===== config.mk =====
export PLATFORM = asap7
export DESIGN_NAME = yarp_branch_redirect_ctrl_flat
export DESIGN_NICKNAME = d
export VERILOG_FILES = /design/src/rtl/yarp_branch_redirect_ctrl_if.sv /design/src/rtl/yarp_branch_redirect_ctrl.sv /design/src/flat_wrapper.sv
export SDC_FILE = /design/constraint.sdc
export NUM_CORES = 1
export LEC_CHECK = 0
export BUFFER_PORTS_ARGS = -buffer_cell BUFx2_ASAP7_75t_R
export CAP_MARGIN = 40
export CELL_PAD_IN_SITES_DETAIL_PLACEMENT = 1
export CELL_PAD_IN_SITES_GLOBAL_PLACEMENT = 1
export CORE_MARGIN = 1.2
export CORE_UTILIZATION = 40
export CORNER = TC
export DETAILED_ROUTE_END_ITERATION = 6
export HOLD_SLACK_MARGIN = 5.0
export PLACE_DENSITY = 0.89
export SKIP_LAST_GASP = 1
export SYNTH_ARGS = -nofsm -noshare
export SYNTH_HDL_FRONTEND = slang
export SYNTH_SLANG_ARGS = --single-unit

===== constraint.sdc =====
# times in ps, capacitances in fF
create_clock -name clk -period 380 [get_ports clk]
set_input_delay 114 -clock clk [delete_from_list [all_inputs] [get_ports clk]]
set_output_delay 114 -clock clk [all_outputs]
set_load 1 [all_outputs]

===== src/rtl/yarp_branch_redirect_ctrl_if.sv =====
// Branch-resolution, redirect and status signals between the YARP pipeline and
// the branch redirect controller. The controller takes the master modport.
interface yarp_branch_redirect_ctrl_if #(
  parameter int CNT_W = 16
);
  logic             br_valid_i;
  logic             br_ready_o;
  logic             br_taken_i;
  logic [31:0]      br_target_i;
  logic             stall_i;
  logic             redirect_valid_o;
  logic             redirect_ready_i;
  logic [31:0]      redirect_pc_o;
  logic             flush_o;
  logic             misalign_o;
  logic [CNT_W-1:0] resolved_cnt_o;
  logic [CNT_W-1:0] taken_cnt_o;

  modport master (
    input  br_valid_i, br_taken_i, br_target_i, stall_i, redirect_ready_i,
    output br_ready_o, redirect_valid_o, redirect_pc_o, flush_o, misalign_o,
           resolved_cnt_o, taken_cnt_o
  );

  modport slave (
    output br_valid_i, br_taken_i, br_target_i, stall_i, redirect_ready_i,
    input  br_ready_o, redirect_valid_o, redirect_pc_o, flush_o, misalign_o,
           resolved_cnt_o, taken_cnt_o
  );
endinterface


===== src/rtl/yarp_branch_redirect_ctrl.sv =====
// Issues one PC redirect per taken, aligned branch, then flushes wrong-path
// instructions for FLUSH_CYCLES unstalled cycles; keeps saturating counters.
module yarp_branch_redirect_ctrl #(
  parameter int FLUSH_CYCLES = 2,
  parameter int CNT_W        = 16
) (
  input  logic                       clk,
  input  logic                       reset_n,
  yarp_branch_redirect_ctrl_if.master bus
);

  typedef enum logic [1:0] {
    IDLE     = 2'd0,
    REDIRECT = 2'd1,
    FLUSH    = 2'd2
  } state_t;

  localparam logic [CNT_W-1:0] CNT_ONE = {{(CNT_W-1){1'b0}}, 1'b1};

  state_t           state;
  state_t           state_next;
  logic [3:0]       flush_cnt;
  logic [31:0]      redirect_pc;
  logic             misalign;
  logic [CNT_W-1:0] resolved_cnt;
  logic [CNT_W-1:0] taken_cnt;

  logic ready;
  logic accept;
  logic aligned;
  logic redirect_go;
  logic handshake;

  // Ready is held low while reset is asserted even though state is already IDLE.
  assign ready       = reset_n && (state == IDLE) && !bus.stall_i;
  assign accept      = bus.br_valid_i && ready;
  assign aligned     = (bus.br_target_i[1:0] == 2'b00);
  assign redirect_go = accept && bus.br_taken_i && aligned;
  assign handshake   = (state == REDIRECT) && bus.redirect_ready_i;

  // NOTE: sequential state uses non-blocking assignments so every register
  // samples pre-edge values, independent of process ordering.
  always_ff @(posedge clk) begin
    if (!reset_n) state <= IDLE;
    else          state <= state_next;
  end

  // NOTE: default assignment first, so no path through the case infers a latch.
  always_comb begin
    state_next = state;
    case (state)
      IDLE:     if (redirect_go) state_next = REDIRECT;
      REDIRECT: if (handshake)   state_next = (FLUSH_CYCLES == 0) ? IDLE : FLUSH;
      FLUSH:    if (!bus.stall_i && flush_cnt == 4'd1) state_next = IDLE;
      default:  state_next = IDLE;
    endcase
  end

  // Flush is decoded from registered state only, never from live inputs.
  always_comb begin
    bus.br_ready_o       = ready;
    bus.redirect_valid_o = (state == REDIRECT);
    bus.flush_o          = (state == REDIRECT) || (state == FLUSH);
  end

  always_ff @(posedge clk) begin
    if (!reset_n) begin
      flush_cnt    <= 4'd0;
      redirect_pc  <= 32'd0;
      misalign     <= 1'b0;
      resolved_cnt <= '0;
      taken_cnt    <= '0;
    end else begin
      misalign <= accept && bus.br_taken_i && !aligned;
      if (redirect_go) redirect_pc <= bus.br_target_i;

      if (handshake)
        flush_cnt <= 4'(FLUSH_CYCLES);
      else if (state == FLUSH && !bus.stall_i)
        flush_cnt <= flush_cnt - 4'd1;

      if (accept && resolved_cnt != '1)
        resolved_cnt <= resolved_cnt + CNT_ONE;
      if (redirect_go && taken_cnt != '1)
        taken_cnt <= taken_cnt + CNT_ONE;
    end
  end

  assign bus.redirect_pc_o  = redirect_pc;
  assign bus.misalign_o     = misalign;
  assign bus.resolved_cnt_o = resolved_cnt;
  assign bus.taken_cnt_o    = taken_cnt;

endmodule


===== src/flat_wrapper.sv =====
// flat-port wrapper written by rule: the top's interface ports become plain ports
module yarp_branch_redirect_ctrl_flat 
#(
  parameter int FLUSH_CYCLES = 2,
  parameter int CNT_W        = 16
)
  (clk, reset_n, bus_br_valid_i, bus_br_taken_i, bus_br_target_i, bus_stall_i, bus_redirect_ready_i, bus_br_ready_o, bus_redirect_valid_o, bus_redirect_pc_o, bus_flush_o, bus_misalign_o, bus_resolved_cnt_o, bus_taken_cnt_o);
  yarp_branch_redirect_ctrl_if #(.CNT_W(CNT_W)) bus_i ();
  input  logic clk;
  input  logic reset_n;
  input wire logic [$bits(bus_i.br_valid_i)-1:0] bus_br_valid_i;
  input wire logic [$bits(bus_i.br_taken_i)-1:0] bus_br_taken_i;
  input wire logic [$bits(bus_i.br_target_i)-1:0] bus_br_target_i;
  input wire logic [$bits(bus_i.stall_i)-1:0] bus_stall_i;
  input wire logic [$bits(bus_i.redirect_ready_i)-1:0] bus_redirect_ready_i;
  output wire logic [$bits(bus_i.br_ready_o)-1:0] bus_br_ready_o;
  output wire logic [$bits(bus_i.redirect_valid_o)-1:0] bus_redirect_valid_o;
  output wire logic [$bits(bus_i.redirect_pc_o)-1:0] bus_redirect_pc_o;
  output wire logic [$bits(bus_i.flush_o)-1:0] bus_flush_o;
  output wire logic [$bits(bus_i.misalign_o)-1:0] bus_misalign_o;
  output wire logic [$bits(bus_i.resolved_cnt_o)-1:0] bus_resolved_cnt_o;
  output wire logic [$bits(bus_i.taken_cnt_o)-1:0] bus_taken_cnt_o;
  assign bus_i.br_valid_i = bus_br_valid_i;
  assign bus_i.br_taken_i = bus_br_taken_i;
  assign bus_i.br_target_i = bus_br_target_i;
  assign bus_i.stall_i = bus_stall_i;
  assign bus_i.redirect_ready_i = bus_redirect_ready_i;
  assign bus_br_ready_o = bus_i.br_ready_o;
  assign bus_redirect_valid_o = bus_i.redirect_valid_o;
  assign bus_redirect_pc_o = bus_i.redirect_pc_o;
  assign bus_flush_o = bus_i.flush_o;
  assign bus_misalign_o = bus_i.misalign_o;
  assign bus_resolved_cnt_o = bus_i.resolved_cnt_o;
  assign bus_taken_cnt_o = bus_i.taken_cnt_o;
  yarp_branch_redirect_ctrl #(.FLUSH_CYCLES(FLUSH_CYCLES), .CNT_W(CNT_W)) u_core (.clk(clk), .reset_n(reset_n), .bus(bus_i));
endmodule

===== asap7_excerpts/config.mk =====
# Some lines of asap7/config.mk
# The design's config.mk overrides what is set with ?=.
export DONT_USE_CELLS          = *x1p*_ASAP7* *xp*_ASAP7*
export DONT_USE_CELLS          += SDF* ICG*
export PLACE_DENSITY ?= 0.60
export MIN_ROUTING_LAYER       ?= M2
export MIN_CLK_ROUTING_LAYER   ?= M4
export MAX_ROUTING_LAYER       ?= M7

===== asap7_excerpts/tech.lef =====
# Some lines of asap7/lef/asap7_tech_1x_201209.lef
LAYER M2
  TYPE ROUTING ;
  DIRECTION HORIZONTAL ;
  WIDTH 0.018 ;
  PITCH 0.045 0.036 ;
END M2
LAYER M3
  TYPE ROUTING ;
  DIRECTION VERTICAL ;
  PITCH 0.036 ;
  WIDTH 0.018 ;
END M3
LAYER M4
  TYPE ROUTING ;
  DIRECTION HORIZONTAL ;
  PITCH 0.048 ;
  WIDTH 0.024 ;
END M4
LAYER M5
  TYPE ROUTING ;
  DIRECTION VERTICAL ;
  PITCH 0.048 ;
  WIDTH 0.024 ;
END M5
LAYER M6
  TYPE ROUTING ;
  DIRECTION HORIZONTAL ;
  PITCH 0.064 ;
  WIDTH 0.032 ;
END M6
LAYER M7
  TYPE ROUTING ;
  DIRECTION VERTICAL ;
  PITCH 0.064 ;
  WIDTH 0.032 ;
  TYPE ROUTING ;
  DIRECTION VERTICAL ;
END M7
# Some lines of asap7/lef/asap7sc7p5t_28_R_1x_220121a.lef
SITE asap7sc7p5t
  CLASS CORE ;
  SIZE 0.054 BY 0.270 ;
END asap7sc7p5t

===== asap7_excerpts/setRC.tcl =====
# Some lines of asap7/setRC.tcl
# Resistance in kohm and capacitance in fF, per um of wire. Final timing uses extracted values instead.
set_layer_rc -layer M2 -resistance 4.62311E-02 -capacitance 1.84542E-01
set_layer_rc -layer M3 -resistance 3.63251E-02 -capacitance 1.53955E-01
set_layer_rc -layer M4 -resistance 2.03083E-02 -capacitance 1.89434E-01
set_layer_rc -layer M5 -resistance 1.93005E-02 -capacitance 1.71593E-01
set_layer_rc -layer M6 -resistance 1.18619E-02 -capacitance 1.76146E-01
set_layer_rc -layer M7 -resistance 1.25311E-02 -capacitance 1.47030E-01
set_wire_rc -signal -resistance 3.23151E-02 -capacitance 1.73323E-01
set_wire_rc -clock -resistance 5.13971E-02 -capacitance 1.44549E-01

===== asap7_excerpts/cells.lib =====
/* Excerpt of the cell library that the flow read, with its values unchanged. Cells: for some kinds
   of gate, the type with the most total area after synthesis of the first run. It also covers part
   of the worst setup path after layout of the first run. Delay tables are given for some arcs of
   that path, cut to the rows and columns near its slews and loads. Further tables are examples,
   with their first few index points only. Units and nominal conditions, the same in each file, are
   given once. Other cells, attributes and tables are omitted. */
/* asap7/lib/NLDM/asap7sc7p5t_AO_RVT_TT_nldm_211120.lib.gz */
library (asap7sc7p5t_AO_RVT_TT_nldm_211120) {
  delay_model : table_lookup;
  capacitive_load_unit (1,ff);
  leakage_power_unit : "1pW";
  time_unit : "1ps";
  voltage_unit : "1V";
  input_threshold_pct_fall : 50;
  input_threshold_pct_rise : 50;
  nom_temperature : 25;
  nom_voltage : 0.7;
  output_threshold_pct_fall : 50;
  output_threshold_pct_rise : 50;
  slew_lower_threshold_pct_fall : 10;
  slew_lower_threshold_pct_rise : 10;
  slew_upper_threshold_pct_fall : 90;
  slew_upper_threshold_pct_rise : 90;
  operating_conditions (PVT_0P7V_25C) {
    process : 1;
    temperature : 25;
    voltage : 0.7;
  }
  cell (AO21x1_ASAP7_75t_R) {
    area : 0.08748;
    leakage_power () {
      value : 121.333;
    }
    pin (Y) {
      direction : output;
      function : "(A1 * A2) + (B)";
    }
    pin (A1) {
      direction : input;
      capacitance : 0.556025;
    }
    pin (A2) {
      direction : input;
      capacitance : 0.57002;
    }
    pin (B) {
      direction : input;
      capacitance : 0.570737;
    }
  }
}
/* asap7/lib/NLDM/asap7sc7p5t_INVBUF_RVT_TT_nldm_220122.lib.gz */
library (asap7sc7p5t_INVBUF_RVT_TT_nldm_211120) {
  lu_table_template (delay_template_7x7_x1) {
    variable_1 : input_net_transition;
    variable_2 : total_output_net_capacitance;
  }
  cell (BUFx2_ASAP7_75t_R) {
    area : 0.0729;
    pin (Y) {
      direction : output;
      function : "A";
      timing () {
        related_pin : "A";
        timing_sense : positive_unate;
        timing_type : combinational;
        cell_rise (delay_template_7x7_x1) {
          index_1 ("10, 20, 40, 80");
          index_2 ("1.44, 2.88");
          values ( \
            "18.9382, 22.2233", \
            "22.2077, 25.515", \
            "27.6291, 31.04", \
            "34.9755, 38.488" \
          );
        }
      }
    }
    pin (A) {
      direction : input;
      capacitance : 0.534279;
    }
  }
  cell (INVx1_ASAP7_75t_R) {
    area : 0.04374;
    leakage_power () {
      value : 51.1588;
    }
    pin (Y) {
      direction : output;
      function : "!A";
    }
    pin (A) {
      direction : input;
      capacitance : 0.619928;
    }
  }
}
/* asap7/lib/NLDM/asap7sc7p5t_OA_RVT_TT_nldm_211120.lib.gz */
library (asap7sc7p5t_OA_RVT_TT_nldm_211120) {
  cell (OA211x2_ASAP7_75t_R) {
    area : 0.11664;
    leakage_power () {
      value : 158.446;
    }
    pin (Y) {
      direction : output;
      function : "(A1 * B * C) + (A2 * B * C)";
    }
    pin (A1) {
      direction : input;
      capacitance : 0.488092;
    }
    pin (A2) {
      direction : input;
      capacitance : 0.516908;
    }
    pin (B) {
      direction : input;
      capacitance : 0.393812;
    }
    pin (C) {
      direction : input;
      capacitance : 0.404454;
    }
  }
}
/* asap7/lib/NLDM/asap7sc7p5t_SEQ_RVT_TT_nldm_220123.lib */
library (asap7sc7p5t_SEQ_RVT_TT_nldm_220123) {
  lu_table_template (delay_template_7x7) {
    variable_1 : input_net_transition;
    variable_2 : total_output_net_capacitance;
  }
  power_lut_template (passive_power_template_7x1) {
    variable_1 : input_transition_time;
  }
  cell (DFFHQNx1_ASAP7_75t_R) {
    area : 0.2916;
    leakage_power () {
      value : 229.737;
    }
    pin (QN) {
      direction : output;
      function : "IQN";
      timing () {
        related_pin : "CLK";
        timing_sense : non_unate;
        timing_type : rising_edge;
        cell_rise (delay_template_7x7) {
          index_1 ("20, 40");
          index_2 ("2.88, 5.76, 11.52");
          values ( \
            "64.6866, 77.9935, 101.628", \
            "70.0953, 83.3979, 107.046" \
          );
        }
      }
    }
    pin (CLK) {
      direction : input;
      capacitance : 0.474736;
      internal_power () {
        when : "(!D * !QN)";
        fall_power (passive_power_template_7x1) {
          index_1 ("5, 10, 20");
          values ( \
            "0.573837, 0.570405, 0.564506" \
          );
        }
      }
    }
    pin (D) {
      direction : input;
      capacitance : 0.558822;
    }
    ff (IQN,IQNN) {
      clocked_on : "CLK";
      next_state : "!D";
    }
  }
}
/* asap7/lib/NLDM/asap7sc7p5t_SIMPLE_RVT_TT_nldm_211120.lib.gz */
library (asap7sc7p5t_SIMPLE_RVT_TT_nldm_211120) {
  lu_table_template (delay_template_7x7_x1) {
    variable_1 : input_net_transition;
    variable_2 : total_output_net_capacitance;
  }
  cell (AND2x2_ASAP7_75t_R) {
    area : 0.08748;
    pin (Y) {
      direction : output;
      function : "(A * B)";
      timing () {
        related_pin : "A";
        timing_sense : positive_unate;
        timing_type : combinational;
        cell_rise (delay_template_7x7_x1) {
          index_1 ("20, 40, 80, 160");
          index_2 ("1.44, 2.88, 5.76");
          values ( \
            "23.1758, 26.7769, 33.0713", \
            "27.0086, 30.6699, 37.0588", \
            "32.5151, 36.3332, 42.7729", \
            "39.8193, 43.8073, 50.371" \
          );
        }
      }
    }
    pin (A) {
      direction : input;
      capacitance : 0.483326;
    }
    pin (B) {
      direction : input;
      capacitance : 0.526322;
    }
  }
  cell (AND3x1_ASAP7_75t_R) {
    area : 0.08748;
    leakage_power () {
      value : 100.76;
    }
    pin (Y) {
      direction : output;
      function : "(A * B * C)";
      timing () {
        related_pin : "C";
        timing_sense : positive_unate;
        timing_type : combinational;
        cell_rise (delay_template_7x7_x1) {
          index_1 ("5, 10, 20, 40");
          index_2 ("1.44, 2.88");
          values ( \
            "27.0503, 33.5195", \
            "28.0267, 34.4878", \
            "29.7683, 36.2138", \
            "32.7618, 39.3041" \
          );
        }
      }
    }
    pin (A) {
      direction : input;
      capacitance : 0.589755;
    }
    pin (B) {
      direction : input;
      capacitance : 0.553015;
    }
    pin (C) {
      direction : input;
      capacitance : 0.55229;
    }
  }
}

**Cells and area after synthesis of the first run, for the excerpt's cell types**

Instances and area:

| cell type | count | area of all instances (sq um) |
|---|---|---|
| DFFHQNx1 | 71 | 20.704 |
| OA211x2 | 39 | 4.549 |
| AO21x1 | 42 | 3.674 |
| INVx1 | 73 | 3.193 |
| AND3x1 | 22 | 1.925 |
| BUFx2 | 18 | 1.312 |
| AND2x2 | 9 | 0.787 |
| other types (22) | 93 | 10.337 |
| all cells | 367 | 46.481 |

**Worst setup path after layout of the first run, arc by arc**

Extracted parasitics: loads include the wires, and delays are computed at the effective capacitance, not at the whole load.

- Path type: reg2out
- Clock arrival at the launching flip-flop: 60.8 ps

Arc by arc:

| cell type | arc | edge in and out | wire delay to the input (ps) | input slew (ps) | fanout | load capacitance (fF) | arc delay (ps) | output arrival (ps) |
|---|---|---|---|---|---|---|---|---|
| DFFHQNx1 | CLK->QN | rise->rise | 0.0 | 21.8 | 8 | 6.17 | 79.9 | 140.7 |
| AND2x2 | A->Y | rise->rise | 0.5 | 65.9 | 3 | 1.84 | 31.6 | 172.9 |
| AND3x1 | C->Y | rise->rise | 0.1 | 14.8 | 3 | 2.70 | 34.3 | 207.3 |
| BUFx2 | A->Y | rise->rise | 0.4 | 30.9 | 1 | 1.89 | 26.1 | 233.9 |

- Arrival time: 234.1 ps
- Required time: 266.0 ps
- Setup slack: 31.9 ps

==> results.json, run 1 <==
{
  "outcome": "complete, no violations",
  "hpwl_um": 841,
  "dp.cells": 537,
  "cts_buffer_depth": 2,
  "power_frac_clock": 0.366,
  "die-area_um2": 173.7,
  "grt_setup_unrepaired": "no",
  "final-instance-count-excl-fill": 550,
  "start_kind": "flop",
  "synth-seq-cells": 71,
  "path_class": "flop to primary output",
  "ys_types": 29,
  "finalCriticalPeriod_ps": 348.1,
  "netlist_area_um2": 46.48,
  "r2r-end": "u_core.bus.resolved_cnt_o[15]$_SDFFE_PN0P_",
  "syn_avg_cell_area_um2": 0.1267,
  "wl_per_cell_um": 2.015,
  "grt_pass1_wl_um": 1802,
  "setup_slack_ps": 31.88,
  "cts-root-buf": "BUFx4",
  "max_stage_delay_ps": 80,
  "nNetsFinal": 508,
  "finalHoldViolations": 0,
  "ioPinCount": 106,
  "die_w_um": 13.18,
  "hold_class": "flop to flop",
  "swShare": 0.2160,
  "final.setup.tns_ps": 0,
  "seq_area_frac_synth": 0.4454,
  "clkTransAtPathRegs_ps": 22,
  "routed-wl-m3_um": 501,
  "slew_violations": 0,
  "worst_pin_slew_ps": 79.47,
  "hold_path_startpoint": "u_core.bus.redirect_pc_o[1]$_SDFFE_PN0P_",
  "p_comb_frac": 0.062,
  "p_int_mw": 0.3060,
  "antenna_cells": 0,
  "drt-initial-drc-count": 63,
  "p_sw_mw": 0.08432,
  "cts_resized": 0,
  "syn-num-nets": 405,
  "cp_max_fo": 8,
  "route.layer.m2.wl_um": 472,
  "grt_usage": 0.07827,
  "num_vias": 3662,
  "reg2reg_depth": 5,
  "firstDrtPassIters": 4,
  "cp_data_required_time_ps": 266,
  "clock_sinks": 71,
  "slew_headroom": 0.7517,
  "drive_gt1_frac": 0.4068,
  "dr_wl_m4_um": 87,
  "powerDensity_mw_per_mm2": 6849,
  "path_cells": "AND2x2, AND3x1, BUFx2",
  "vias_per_cell": 6.658,
  "yosysWarnings": 1,
  "synthArstFlopShare": 0,
  "total_power_mw": 0.3904,
  "grt_max_degree": 38,
  "vdd_ir_drop_max_mv": 3.522,
  "core_area_um2": 112.6,
  "fin_crit_sh": 0.9161,
  "initial_core_util": 0.4128,
  "final_antenna_net_count": 0,
  "crit_slowest_cell": "DFFHQNx1",
  "die_h_um": 13.18,
  "clock_latency_ps": 62,
  "arrival_ps": 234,
  "gr-total-overflow": 0,
  "reg2reg_setup_slack_ps": 58,
  "p_leak_nw": 56.52,
  "cap_violations": 0,
  "hold_path_end": "u_core.bus.redirect_pc_o[1]$_SDFFE_PN0P_",
  "grt_pass1_vias": 3624,
  "fmax_mhz": 2873,
  "areaGrowthSynthToFinish_pct": 22.62,
  "hold_path_depth": 2,
  "rows": 39,
  "drc_errors": 0,
  "worst_hold_slack_ps": 60.32,
  "routed_wl_um": 1108,
  "ys.flop_type": "DFFHQNx1",
  "preCtsSetupSlack_ps": 35.90,
  "r2r-start": "u_core.bus.resolved_cnt_o[0]$_SDFFE_PN0P_",
  "gp_congestion": 0.5385,
  "cts_tree": "built",
  "cts_made_buffers": 9,
  "netlist_instances": 367,
  "setup_viol": 0,
  "critPathCaptureType": "primary output",
  "htree_levels": 3,
  "fin_skew_ps": 4.149,
  "cts_setup_buffers": 0,
  "holdBufCountCts": 0,
  "seq_power_share": 0.572,
  "port_buffers": 105
}
cell usage in the layout, fill, tap and decap left out, types with 2 or more instances in the layout:
cell type  instances
BUFx2            106
INVx1             73
DFFHQNx1          71
AO21x1            42
OA211x2           39
AND3x1            22
OR3x1             14
NAND2x1           12
NOR2x1            10
AND2x2             9
BUFx4              9
BUFx3              8
OR4x1              7
XNOR2x2            7
OAI21x1            7
AND4x1             5
AOI21x1            5
OA21x2             5
OR5x1              4
NOR3x1             3
AND5x1             2
AOI211x1           2
BUFx10             2
worst max-delay path: cells and delay by family (launching register included):
kind / cells / cell delay (ps)
flops: 1 / 80
simple gates: 2 / 66
buf+inv: 1 / 26
per-layer routing:
layer,vias to the layer above,GRT usage,part of all wire
M7,-,0,0
M2,1962,0.1832,0.43
M6,0,0,0
M1,1443,-,-
M5,2,0.03019,0.041
M3,201,0.1446,0.45
M4,54,0.02599,0.079
layout make-up:
cell class / count / area, um^2
Multi-Input combinational cell: 202 / 20.95
Tap cell: 78 / 2.274
Fill cell: 786 / 55.59
Sequential cell: 71 / 20.70
Clock buffer: 13 / 1.516
Inverter: 73 / 3.193
Timing Repair Buffer: 113 / 8.354
flip-flops by register name, summed over array words and instances (netlist names):
| name | flops |
|---|---|
| u_core.bus.resolved_cnt_o | 16 |
| u_core.bus.misalign_o | 1 |
| u_core.bus.taken_cnt_o | 16 |
| u_core.state | 2 |
| u_core.flush_cnt | 4 |
| u_core.bus.redirect_pc_o | 32 |
worst max-delay path by stage:
stage | startpoint | to | depth (start not counted)
2_1_floorplan | reset_n | u_core.bus.taken_cnt_o[11]$_SDFFE_PN0P_ | 6
3_3_place_gp | reset_n | u_core.bus.resolved_cnt_o[15]$_SDFFE_PN0P_ | 6
3_5_place_dp | reset_n | u_core.bus.resolved_cnt_o[15]$_SDFFE_PN0P_ | 6
4_1_cts | u_core.state[1]$_SDFFE_PN0P_ | bus_br_ready_o | 3
5_1_grt | u_core.state[1]$_SDFFE_PN0P_ | bus_br_ready_o | 3
6_report | u_core.state[1]$_SDFFE_PN0P_ | bus_br_ready_o | 3
power groups by stage:
stage / clock (mW) / sequential, mW / combinational (mW)
2_1_floorplan: 0 / 0.232 / 0.0139
3_3_place_gp: 0 / 0.233 / 0.0238
3_5_place_dp: 0 / 0.233 / 0.0241
4_1_cts: 0.145 / 0.223 / 0.0243
5_1_grt: 0.153 / 0.223 / 0.0255
6_report: 0.143 / 0.223 / 0.0241
synth_stat cells (2+ instances only):
cell | number | area (um^2)
AND5x1 | 2 | 0.2333
AOI21x1 | 5 | 0.5832
AND3x1 | 22 | 1.925
NAND2x1 | 12 | 1.050
INVx1 | 73 | 3.193
BUFx2 | 18 | 1.312
AOI211x1 | 2 | 0.3499
OAI21x1 | 7 | 0.8165
NOR2x1 | 10 | 0.8748
AO21x1 | 42 | 3.674
XNOR2x2 | 7 | 1.123
DFFHQNx1 | 71 | 20.70
NOR3x1 | 3 | 0.4811
OA21x2 | 5 | 0.5103
AND4x1 | 5 | 0.5103
OR4x1 | 7 | 0.7144
OA211x2 | 39 | 4.549
OR3x1 | 14 | 1.225
AND2x2 | 9 | 0.7873
OR5x1 | 4 | 0.4666
BUFx3 | 2 | 0.1750
cell families after synthesis:
kind of cell,Yosys count,share of synthesized area
AO/OA/AOI/OAI,103,0.2381
XOR/XNOR,8,0.02760
buffers and inverters,94,0.1038
flip-flops,71,0.4454
AND/OR/NAND/NOR,91,0.1851
per-stage QoR:
stage / util / area [um^2]
6_report: 0.5062 / 56.99
5_1_grt: 0.5062 / 56.99
3_5_place_dp: 0.4927 / 55.48
3_3_place_gp: 0.4927 / 55.48
2_1_floorplan: - / 46.48
4_1_cts: 0.5062 / 56.99
No activity file was read; power rests on OpenSTA's default activity.
==> run 2, diff against run 1 <==
CELL_PAD_IN_SITES_DETAIL_PLACEMENT = unset   (was 1)
CELL_PAD_IN_SITES_GLOBAL_PLACEMENT = unset   (was 1)
CORE_UTILIZATION = 53   (was 40)
PLACE_DENSITY = 0.9   (was 0.89)
==> run 2 against run 1 <==
Via count down 0.93%; fmax shrank 0.31%; worst setup slack got worse by 1.1 ps; critical path depth is the same; die area shrank 20%; sequential share of layout area is 0.24 points higher; utilization rose by 16 points; non-clock buffer count shrank 1.
==> results.json, run 2 (synthesis results as in run 1) <==
{
  "outcome": "complete, no violations",
  "worst_hold_slack_ps": 57.78,
  "finalHoldViolations": 0,
  "fin_skew_ps": 7.098,
  "drive_gt1_frac": 0.4080,
  "cp_max_fo": 8,
  "holdBufCountCts": 0,
  "gp_congestion": 0.5193,
  "drt-initial-drc-count": 125,
  "largest_register_ffs": 32,
  "clock_latency_ps": 65,
  "fin_crit_sh": 0.9190,
  "cts_resized": 0,
  "total_power_mw": 0.3858,
  "vdd_ir_drop_max_mv": 1.768,
  "antenna_cells": 0,
  "fillers": 460,
  "fmax_mhz": 2864,
  "grt_pass1_vias": 3433,
  "nNetsFinal": 507,
  "reg2reg_setup_slack_ps": 43,
  "clkTransAtPathRegs_ps": 36,
  "routed_wl_um": 993,
  "cts_setup_buffers": 0,
  "path_class": "flop to primary output",
  "num_vias": 3628,
  "hold_class": "flop to flop",
  "crit_slowest_cell": "DFFHQNx1",
  "final_antenna_net_count": 0,
  "mostFrequentLayoutCell": "BUFx2",
  "final.setup.tns_ps": 0,
  "cts_buffer_depth": 2,
  "grt_setup_unrepaired": "no",
  "worst_pin_slew_ps": 89.82,
  "vias_per_cell": 6.706,
  "slew_violations": 0,
  "wl_per_cell_um": 1.835,
  "die-area_um2": 138.4,
  "grt_pass1_wl_um": 1574,
  "firstDrtPassIters": 3,
  "cts-root-buf": "BUFx2",
  "die_w_um": 11.76,
  "ioPinCount": 106,
  "arrival_ps": 235,
  "max_stage_delay_ps": 83,
  "grt_max_degree": 41,
  "critPathCaptureType": "primary output",
  "seq_area_um2": 20.70,
  "core_area_um2": 85.26,
  "die_h_um": 11.76,
  "start_kind": "flop",
  "cp_data_required_time_ps": 266,
  "hold_path_end": "u_core.bus.redirect_pc_o[1]$_SDFFE_PN0P_",
  "gr-total-overflow": 0,
  "powerDensity_mw_per_mm2": 6814,
  "p_leak_nw": 56.21,
  "layout_common_cells": "116 x BUFx2, 73 x INVx1, 71 x DFFHQNx1, 42 x AO21x1, 39 x OA211x2",
  "setup_viol": 0,
  "clock_sinks": 71,
  "slew_headroom": 0.7193,
  "path_cells": "AND2x2, AND3x1, BUFx2",
  "reg2reg_depth": 5,
  "areaGrowthSynthToFinish_pct": 21.80,
  "r2r-end": "u_core.bus.resolved_cnt_o[15]$_SDFFE_PN0P_",
  "hpwl_um": 734.8,
  "cts_tree": "built",
  "port_buffers": 105,
  "cts_made_buffers": 9,
  "initial_core_util": 0.5451,
  "finalCriticalPeriod_ps": 349.2,
  "hold_path_startpoint": "u_core.bus.redirect_pc_o[1]$_SDFFE_PN0P_",
  "r2r-start": "u_core.bus.resolved_cnt_o[1]$_SDFFE_PN0P_",
  "path_delay_family": "flip-flops",
  "hold_path_depth": 2,
  "grt_usage": 0.08715,
  "cap_violations": 0,
  "htree_levels": 3,
  "rows": 34,
  "critical_path_buf_inv_count": 1,
  "drc_errors": 0,
  "multiInputGateArea_um2": 20.95
}
==> run 2: changes by cell type in the layout (fill, tap and decap cells not counted) <==
cell,delta
BUFx4f,-1
BUFx3,-1
BUFx2,+10
BUFx10,+1
BUFx4,-9
INVx5,+1
==> run 2: report_power, final <==
part | switching [mW] | internal, mW
sequential | 0.000922 | 0.222
clock | 0.0761 | 0.0633
combinational | 0.0121 | 0.0117
==> run 2: worst max-delay path by stage <==
stage                                      start                                    endpoint  slack, ps  cells after the start
global placement                         reset_n  u_core.bus.resolved_cnt_o[15]$_SDFFE_PN0P_         30                      6
finish              u_core.state[1]$_SDFFE_PN0P_                              bus_br_ready_o         31                      3
CTS                 u_core.state[1]$_SDFFE_PN0P_                              bus_br_ready_o         32                      3
global route        u_core.state[1]$_SDFFE_PN0P_                              bus_br_ready_o         19                      3
detailed placement                       reset_n  u_core.bus.resolved_cnt_o[15]$_SDFFE_PN0P_         27                      6
floorplan                                reset_n     u_core.bus.taken_cnt_o[11]$_SDFFE_PN0P_         51                      6
==> run 2: tightest hold or removal path: cells and delay by family, from the launching register on <==
family,cells,cell delay (ps)
DFF,1,53
and+or+nand+nor,1,15
buffers and inverters,1,9
==> run 2: stage by stage <==
stage	worst slack (ps)	cell area, um^2	util	instances
6_report	30.79	56.61	0.6640	541
3_5_place_dp	26.80	55.10	0.6462	526
4_1_cts	31.69	56.61	0.6640	541
3_3_place_gp	30.01	55.10	0.6462	526
2_1_floorplan	51.32	46.48	-	367
5_1_grt	19.33	56.61	0.6640	541
==> run 2: area by class of cell <==
type,instances,area share
clock inverter,1,0.001803
multi-input combinational,202,0.3701
timing repair buffer,112,0.1460
clock buffer,14,0.02498
inverter,73,0.05640
sequential,71,0.3657
tap,68,0.03502
==> run 2: per-layer routing <==
metal | global-route usage | wire [um] | vias to the layer above | part of all wire
M4 | 0.03491 | 109 | 60 | 0.11
M5 | 0.03366 | 53 | 0 | 0.053
M7 | 0 | 0 | - | 0
M3 | 0.1638 | 447 | 239 | 0.45
M1 | - | - | 1443 | -
M6 | 0 | 0 | 0 | 0
M2 | 0.1958 | 383 | 1886 | 0.39
==> run 3, diff against run 2 <==
CORE_UTILIZATION = 57   (was 53)
PLACE_DENSITY = 0.95   (was 0.9)
clock period = 450 ps   (was 380 ps; I/O delays follow)
==> run 3 against run 2 <==
Utilization increased by 6.4 points; total power decreased by 15%; global-route usage increased by 0.14 points; clock power decreased by 14%; sequential power decreased by 15%; cell count decreased by 0.92%; worst setup slack improved by 46 ps; critical path depth increased by 1; routed wire length decreased by 2.4%; sequential share of layout area increased by 0.13 points; clock-buffer cell count increased by 1; critical path type is now primary input to primary output; largest cell class unchanged; largest power group unchanged.
==> results.json, run 3 (synthesis results as in run 1) <==
{
  "slew_headroom": 0.6249,
  "die_w_um": 11.43,
  "grt_setup_unrepaired": "no",
  "powerDensity_mw_per_mm2": 5812,
  "layout_common_cells": "116 x BUFx2, 73 x INVx1, 71 x DFFHQNx1, 42 x AO21x1, 39 x OA211x2",
  "grt_max_degree": 41,
  "gr-total-overflow": 0,
  "arrival_ps": 238,
  "cp_max_fo": 4,
  "worst_pin_slew_ps": 120.0,
  "critPathCaptureType": "primary output",
  "finalCriticalPeriod_ps": 373.2,
  "multiInputGateArea_um2": 20.95,
  "fmax_mhz": 2679,
  "finalHoldViolations": 0,
  "initial_core_util": 0.6001,
  "final.setup.tns_ps": 0,
  "grt_usage": 0.08857,
  "clock_sinks": 71,
  "setup_viol": 0,
  "drive_gt1_frac": 0.4068,
  "hpwl_um": 735,
  "cp_data_required_time_ps": 315,
  "htree_levels": 3,
  "port_buffers": 105,
  "utilization": 0.7284,
  "cts_setup_buffers": 0,
  "grt_pass1_vias": 3378,
  "ioPinCount": 106,
  "cap_violations": 0,
  "firstDrtPassIters": 4,
  "areaGrowthSynthToFinish_pct": 21.36,
  "grt_pass1_wl_um": 1564,
  "mostFrequentLayoutCell": "BUFx2",
  "cts_tree": "built",
  "final_antenna_net_count": 0,
  "routed_wl_um": 969,
  "drt-initial-drc-count": 158,
  "drc_errors": 0,
  "holdBufCountCts": 0,
  "vdd_ir_drop_max_mv": 1.758,
  "seq_area_um2": 20.70,
  "fillers": 412,
  "core_area_um2": 77.45,
  "wl_per_cell_um": 1.808,
  "cts_buffer_depth": 2,
  "cts_resized": 0,
  "clock_latency_ps": 63,
  "hold_class": "flop to flop",
  "die_h_um": 11.43,
  "rows": 32,
  "num_vias": 3678,
  "cts_made_buffers": 9,
  "largest_register_ffs": 32,
  "cts-root-buf": "BUFx2",
  "fin_crit_sh": 0.8294,
  "nNetsFinal": 505,
  "die-area_um2": 130.6,
  "fin_skew_ps": 6.768,
  "p_leak_nw": 56.00,
  "antenna_cells": 0,
  "outcome": "complete, no violations",
  "vias_per_cell": 6.862,
  "worst_hold_slack_ps": 58.19,
  "gp_congestion": 0.5388,
  "slew_violations": 0,
  "clkTransAtPathRegs_ps": 31,
  "start_kind": "primary input",
  "path_class": "primary input to primary output"
}
[run 3: cell types whose count changed in the layout (fill, tap and decap cells not counted)]
cell    previous run  this run
BUFx3              7         5
BUFx4f             0         1
INVx3              0         1
INVx5              1         0
[run 3: worst max-delay path, stage by stage]
cell and delay [ps]:
BUFx2 20, AND2x2 25, AND3x1 32, BUFx2 25
[run 3: layout make-up]
class | instances | area share
Multi-Input combinational cell | 202 | 0.3714
Timing Repair Buffer | 110 | 0.1434
Sequential cell | 71 | 0.3670
Inverter | 73 | 0.05660
Clock buffer | 15 | 0.02714
Clock inverter | 1 | 0.001292
Tap cell | 64 | 0.03308
[run 3: through the flow]
step                std cells  cell area (um^2)  power (mW)  setup WS [ps]
global placement          520             54.81      0.2160          65.89
global route              536             56.41      0.3351          72.63
detailed placement        520             54.81      0.2162          62.80
CTS                       536             56.41      0.3288          78.17
floorplan                 367             46.48      0.2080          100.3
finish                    536             56.41      0.3279          76.77
[run 3: report_power, final]
part | switching (mW) | total (mW) | internal [mW]
clock | 0.0631 | 0.120 | 0.0569
sequential | 0.000801 | 0.188 | 0.187
combinational | 0.0102 | 0.0199 | 0.00971
[run 3: per-layer routing]
metal | track usage | vias up | wire [um]
M2 | 0.2058 | 1927 | 382
M4 | 0.03766 | 51 | 106
M3 | 0.1581 | 260 | 431
M7 | 0 | - | 0
M5 | 0.03459 | 0 | 48
M1 | - | 1440 | -
M6 | 0 | 0 | 0
[run 3: worst paths after layout]
check / start / end / cells past startpoint / slack [ps]
min reg2reg: u_core.bus.redirect_pc_o[1]$_SDFFE_PN0P_ / u_core.bus.redirect_pc_o[1]$_SDFFE_PN0P_ / 2 / 58
max: reset_n / bus_br_ready_o / 4 / 77
min: u_core.bus.redirect_pc_o[1]$_SDFFE_PN0P_ / u_core.bus.redirect_pc_o[1]$_SDFFE_PN0P_ / 2 / 58
max reg2reg: u_core.bus.resolved_cnt_o[0]$_SDFFE_PN0P_ / u_core.bus.resolved_cnt_o[15]$_SDFFE_PN0P_ / 5 / 112
